File: config.mk
export PLATFORM = asap7
export DESIGN_NAME = fetch_sequencer
export DESIGN_NICKNAME = d
export VERILOG_FILES = /design/src/rtl/fetch_sequencer.sv
export SDC_FILE = /design/constraint.sdc
export NUM_CORES = 1
export LEC_CHECK = 0
export ABC_AREA = 1
export BUFFER_PORTS_ARGS = -buffer_cell BUFx4_ASAP7_75t_R
export CAP_MARGIN = 25
export CORE_MARGIN = 0.75
export CORE_UTILIZATION = 40
export CORNER = TC
export DETAILED_ROUTE_END_ITERATION = 6
export GPL_TIMING_DRIVEN = 0
export HOLD_SLACK_MARGIN = 5.0
export PLACE_DENSITY_LB_ADDON = 0.08
export SETUP_SLACK_MARGIN = 10.0
export SLEW_MARGIN = 20
export SYNTH_ARGS = -nofsm -noshare
export SYNTH_HDL_FRONTEND = slang
export SYNTH_SLANG_ARGS = --single-unit
File: constraint.sdc
# times in ps, capacitances in fF
create_clock -name clk -period 240 [get_ports clk]
set_input_delay 48 -clock clk [delete_from_list [all_inputs] [get_ports clk]]
set_output_delay 48 -clock clk [all_outputs]
set_load 10 [all_outputs]
File: src/rtl/fetch_sequencer.sv
// Instruction-fetch sequencer: walks fetch_pc through a combinational instruction memory
// and queues {pc, instruction} pairs for decode behind a valid/ready handshake.
module fetch_sequencer #(
  parameter logic [31:0] RESET_PC = 32'h0000_0000,
  parameter int          DEPTH    = 2
) (
  input  logic        clk,
  input  logic        rst,
  output logic [31:0] imem_addr,
  input  logic [31:0] imem_rdata,
  input  logic        redirect_valid,
  input  logic [31:0] redirect_pc,
  input  logic        halt,
  output logic        out_valid,
  input  logic        out_ready,
  output logic [31:0] out_instr,
  output logic [31:0] out_pc,
  output logic        halted,
  output logic [31:0] delivered_count
);

  localparam int AW = (DEPTH > 1) ? $clog2(DEPTH) : 1;
  localparam int CW = AW + 1;
  localparam logic [CW-1:0] FULL = CW'(DEPTH);

  typedef enum logic [1:0] {
    ST_BOOT,
    ST_RUN,
    ST_HALTED
  } state_t;

  state_t          r_state;
  state_t          w_state_nxt;
  logic [31:0]     r_fetch_pc;
  logic [CW-1:0]   r_count;
  logic [AW-1:0]   r_head;
  logic [AW-1:0]   r_tail;
  logic [31:0]     r_delivered;
  logic [31:0]     r_buf_pc    [DEPTH];
  logic [31:0]     r_buf_instr [DEPTH];

  logic            w_push;
  logic            w_pop;
  logic [31:0]     w_redirect_aligned;

  assign w_redirect_aligned = redirect_pc & 32'hFFFF_FFFC;
  assign w_pop              = out_valid && out_ready;

  // Fetch is gated on the registered occupancy, so a full buffer never fetches
  // even when a pop frees a slot in the same cycle.
  always_comb begin
    w_state_nxt = r_state;
    w_push      = 1'b0;
    case (r_state)
      ST_BOOT:   w_state_nxt = halt ? ST_HALTED : ST_RUN;
      ST_RUN: begin
        w_push      = (r_count < FULL) && !redirect_valid;
        w_state_nxt = halt ? ST_HALTED : ST_RUN;
      end
      ST_HALTED: w_state_nxt = halt ? ST_HALTED : ST_RUN;
      default:   w_state_nxt = ST_BOOT;
    endcase
  end

  always_ff @(posedge clk) begin
    if (rst) r_state <= ST_BOOT;
    else     r_state <= w_state_nxt;
  end

  always_ff @(posedge clk) begin
    if (rst) begin
      r_fetch_pc  <= RESET_PC;
      r_count     <= '0;
      r_head      <= '0;
      r_tail      <= '0;
      r_delivered <= '0;
    end else begin
      if (w_pop) r_delivered <= r_delivered + 32'd1;
      if (redirect_valid) begin
        r_fetch_pc <= w_redirect_aligned;
        r_count    <= '0;
        r_head     <= '0;
        r_tail     <= '0;
      end else begin
        if (w_push) begin
          r_tail     <= r_tail + AW'(1);
          r_fetch_pc <= r_fetch_pc + 32'd4;
        end
        if (w_pop) r_head <= r_head + AW'(1);
        r_count <= r_count + CW'(w_push) - CW'(w_pop);
      end
    end
  end

  // Buffer storage carries no reset; occupancy alone decides what is valid.
  always_ff @(posedge clk) begin
    if (w_push) begin
      r_buf_pc[r_tail]    <= r_fetch_pc;
      r_buf_instr[r_tail] <= imem_rdata;
    end
  end

  assign imem_addr       = r_fetch_pc;
  assign out_valid       = (r_count != '0);
  assign out_pc          = r_buf_pc[r_head];
  assign out_instr       = r_buf_instr[r_head];
  assign halted          = (r_state == ST_HALTED);
  assign delivered_count = r_delivered;

endmodule

======== Yosys cells after proc, flatten, opt, wreduce, memory -nomap -nowiden ========
Memories as Yosys holds them, arrays and structs flattened. A register that Yosys moved wholly into a read port is not among the register bits.
Index checks and enable logic that the tools add are counted.
word-level totals
  bits in registers ....................... 70
  memories ................................ 2
  logic and storage cells ................. 38
  bits in writable memories ............... 128
cells by class
  reductions and logical operators ........ 9
  add/subtract/negate cells ............... 6
  multiplexer cells ....................... 10
  equal/unequal tests ..................... 2
  $lt $le $gt $ge ......................... 1
  bitwise operators ....................... 1
memory list
  name         words  bits a word  rd ports  clocked after Yosys merged registers in  wr ports  RTL line  RTL
  r_buf_instr  2      32           1         1                                        1         40        logic [31:0] r_buf_instr [DEPTH];
  r_buf_pc     2      32           1         1                                        1         39        logic [31:0] r_buf_pc [DEPTH];
operators with widths
  operator                                             number
  two-way mux 32 bit                                   2
  adder 32 x 1 -> 32 bit, second input constant        1
  adder 32 x 3 -> 32 bit, second input constant        1
  two-way mux 1 bit                                    7
  nonzero test 2 bit                                   2
  OR reduction 2 bit                                   2
  OR reduction 3 bit                                   1
  adder 1 bit, second input constant                   2
  adder 2 x 1 -> 2 bit                                 1
  equality test 2 x 1 -> 1 bit, second input constant  1
  equality test 2 bit, second input constant           1
  logical AND 1 bit                                    2
  zero test 2 bit                                      1
  < comparator 2 bit, second input constant            1
  two-way mux 2 bit                                    1
  subtractor 2 x 1 -> 2 bit                            1
  zero test 1 bit                                      1
  NOT 1 bit                                            1

======== Logic depth before layout (Yosys ltp) ========
  depth after elaboration ................. 5
  mapped depth ............................ 10
  mapped depth without buffers ............ 9

======== Worst setup path after synthesis ========
No wires, ideal clock.
  path kind ............................... flip-flop to flip-flop
  from .................................... reg r_delivered[2] (netlist: delivered_count[2])
  to ...................................... reg r_delivered[21] (netlist: delivered_count[21])
  setup time .............................. 20.4 ps
  data required time ...................... 219.6 ps
  stages on the path, launching flop included .. 9
  path slack .............................. -52.2 ps
  data arrival time ....................... 271.7 ps
  buffers on the path ..................... 0
  cell sequence ........................... DFFHQNx1 -> INVx1 -> NAND2x2 -> NOR3x2 -> INVx3 -> NOR3x2 -> NAND2x1 -> OAI21x1 -> NOR2x2
between the ends
  longest elaborated chain between the ends .. 1
ends and longest elaborated chain
  element                   RTL line  RTL
  start: declaration        38        logic [31:0] r_delivered;
  start signal: assignment  78        if (w_pop) r_delivered <= r_delivered + 32'd1;
  adder 32 x 1 -> 32 bit    78
No other way between the ends.
A chain may end at the register's enable or synchronous reset.

==> impl_metrics.json <==
{
  "outcome": "finished with violations",
  "violations": "negative setup slack",
  "crit_buf_inv": 4,
  "dr_wl_m4_um": 353,
  "antennaDiodeCount": 0,
  "m3_length_um": 2000,
  "final_util_pct": 65.9,
  "setup_viol": 272,
  "fin_ws_ps": -84.2,
  "maxSlewHeadroom_pct": 76.0,
  "hold_depth": 3,
  "skew_ps": 6.46,
  "die-area_um2": 429,
  "synth_top_cell_by_area": "DFFHQNx1",
  "r2r_start": "r_count[1]",
  "yosysWarnings": 1,
  "vias": 12700,
  "period_needed_ps": 324,
  "drc": 0,
  "row_count": 70,
  "gp_routability_congestion": 0.569,
  "critPathSlowestCell": "DFFHQNx1",
  "h-tree-depth": 4,
  "max-cap-violations": 0,
  "worst_pin_slew_ps": 76.9,
  "grt_first_pass_wirelength_um": 6250,
  "power_uw": 2920,
  "grt_pass1_vias": 12000,
  "min_to": "imem_addr[10]",
  "fmax_mhz": 3080,
  "drt-m2-wl_um": 1720,
  "grt_max_degree": 17,
  "slowest_delay_ps": 54,
  "syn_area_per_cell_um2": 0.122,
  "wirelength_um": 4160,
  "dpl.hpwl_um": 2610,
  "critPathTopFamily": "buffers and inverters",
  "ant_nets": 0,
  "clk-insertion-delay-late_ps": 89,
  "path_cells": "BUFx6f > BUFx12f > BUFx12f > AO21x2 > BUFx6f",
  "crit_required_ps": 192,
  "cts_sinks": 193,
  "cts_root_buf": "BUFx4",
  "cp-start-kind": "register",
  "rr_endpoint": "imem_addr[5]",
  "clkTransAtPathRegs_ps": 18,
  "synthArstFlopShare_pct": 0,
  "ys_ff_latch": 193,
  "min_period_over_period_pct": 135,
  "syn_area_um2": 148,
  "r2r_setup_slack_ps": -36,
  "grt_usage_pct": 11.6,
  "postSynthCellCount": 1212,
  "tritoncts": "done",
  "wl_per_cell_um": 2.11,
  "hold_start": "redirect_pc[10]",
  "grt_overflow_total": 0,
  "via_per_inst": 6.43,
  "rr_worst_depth": 8,
  "cts_max_path_buffers": 2,
  "leakagePower_uw": 0.302,
  "final_common_cell": "BUFx3",
  "initial_core_util_pct": 40.8,
  "slew_viol_final": 0,
  "ioPinCount": 199,
  "dr.first_iter.drc_count": 152,
  "power_density_mw_per_mm2": 12200,
  "fp.coreArea_um2": 362,
  "area_growth_pct": 61.5,
  "dr.pass1.iters": 3,
  "hp-class": "in -> reg",
  "hold_violations": 0,
  "seq_area_frac_synth_pct": 38.1,
  "fp.dieH_um": 20.7,
  "rsz0062_at_grt": "yes",
  "synth_cell_types": 36,
  "numCtsBuffers": 17,
  "layout-drive-gt1-share_pct": 59.6,
  "path_class": "reg -> out",
  "final_cell_mix": "BUFx3 (218), DFFHQNx1 (188), BUFx6f (178)",
  "num-nets-final": 1883,
  "path_max_fanout": 10,
  "synth_top_area_share_pct": 38.1,
  "setup_tns_ps": -8405,
  "synth_area_leaders": "DFFHQNx1 (38%), NOR2x1 (11%), AO21x1 (8.1%), NAND2x1 (8.1%), OA21x2 (5.9%)",
  "critPathCaptureType": "output port",
  "io_buffers": 191,
  "ir_drop_v": 0.00548,
  "synth-main-ff-cell": "DFFHQNx1",
  "dieWidth_um": 20.7,
  "worstPathArrival_ps": 276
}
-- per-stage QoR --
stage               std cells  cell area, µm²  setup WS, ps  hold slack [ps]
CTS                      1899             229         -84.2             5.01
global placement         1546             177         -56.4             65.0
global route             1967             239         -95.0             3.99
finish                   1967             239         -84.2             11.2
floorplan                1215             153         -41.0             56.1
detailed placement       1546             177         -56.3             65.0
-- kinds of logic (layout without fill, tap and decap cells) --
kind of cell              count (synthesis)  count (layout)  share of synthesized area, %
other                                     1               4                        0.0296
AOI/OAI and AO/OA                       328             328                          23.0
buffers and inverters                   224             836                          9.28
DFF                                     193             193                          38.1
and+or+nand+nor                         461             461                          29.1
xor gates and xnor gates                  5               5                         0.543
-- worst max path at each step --
stage	startpoint	end	slack (ps)	cells past startpoint
6_report	register	out_pc[11]	-84	5
5_1_grt	register	out_pc[11]	-95	5
4_1_cts	register	out_instr[20]	-84	5
3_5_place_dp	redirect_valid	r_buf_pc[1][7]	-56	9
3_3_place_gp	redirect_valid	r_buf_pc[1][5]	-56	9
2_1_floorplan	r_count[0]	delivered_count[21]	-41	8
-- metal layers --
layer | track usage [%] | vias up | share of wire [%]
M7 | 0 | - | 0
M6 | 0 | 0 | 0
M5 | 2.33 | 0 | 2.0
M4 | 2.92 | 114 | 8.5
M3 | 23.2 | 653 | 48
M2 | 27.8 | 6810 | 41
M1 | - | 5073 | -
-- state kept, by name, summed over array words and instances, names as in the netlist, named ones only --
name / cells
delivered_count: 32
imem_addr: 30
r_tail: 1
r_buf_instr: 64
r_count: 2
r_buf_pc: 60
r_state: 2
r_head: 1
-- cell type report --
class / count / area [µm²]
plain buffers: 72 / 12.3
well taps: 140 / 4.08
inverters: 151 / 7.99
flip-flops and latches: 193 / 56.4
clock buffers: 28 / 5.51
fillers: 1843 / 124
clock inverters: 4 / 0.321
repair buffers: 581 / 65.0
tie cells: 4 / 0.175
multi-input cells: 794 / 86.9
-- cell usage after synthesis, types with 5 or more instances --
library cell	count
AND2x2	30
AND3x1	56
AO21x1	137
AO22x1	7
AOI21x1	46
AOI22x1	21
BUFx12f	6
BUFx2	55
BUFx4f	5
DFFHQNx1	193
INVx1	145
NAND2x1	136
NAND2x2	6
NAND3x1	17
NOR2x1	191
OA21x2	85
OAI21x1	26
OR3x1	9
-- power by group --
part | internal [µW] | switching (µW)
registers | 1100 | 55.0
clock network | 478 | 354
logic | 449 | 479
-- worst reg2reg max path: cells and delay by family, from the launching register on --
| family | cells | stage delay [ps] |
|---|---|---|
| flip-flops | 1 | 67 |
| AND/OR/NAND/NOR | 2 | 64 |
| buffers and inverters | 4 | 90 |
| AO/OA/AOI/OAI | 2 | 49 |
-- timing repair --
action	4_1_cts	5_1_grt
cloned	28	4
hold buffers	96	15
pin swaps	118	73
setup buffers	197	53
gates resized for setup	584	89
hold endpoints to repair	89	15
setup endpoints to repair	309	313
(Power assumes the default switching activity.)
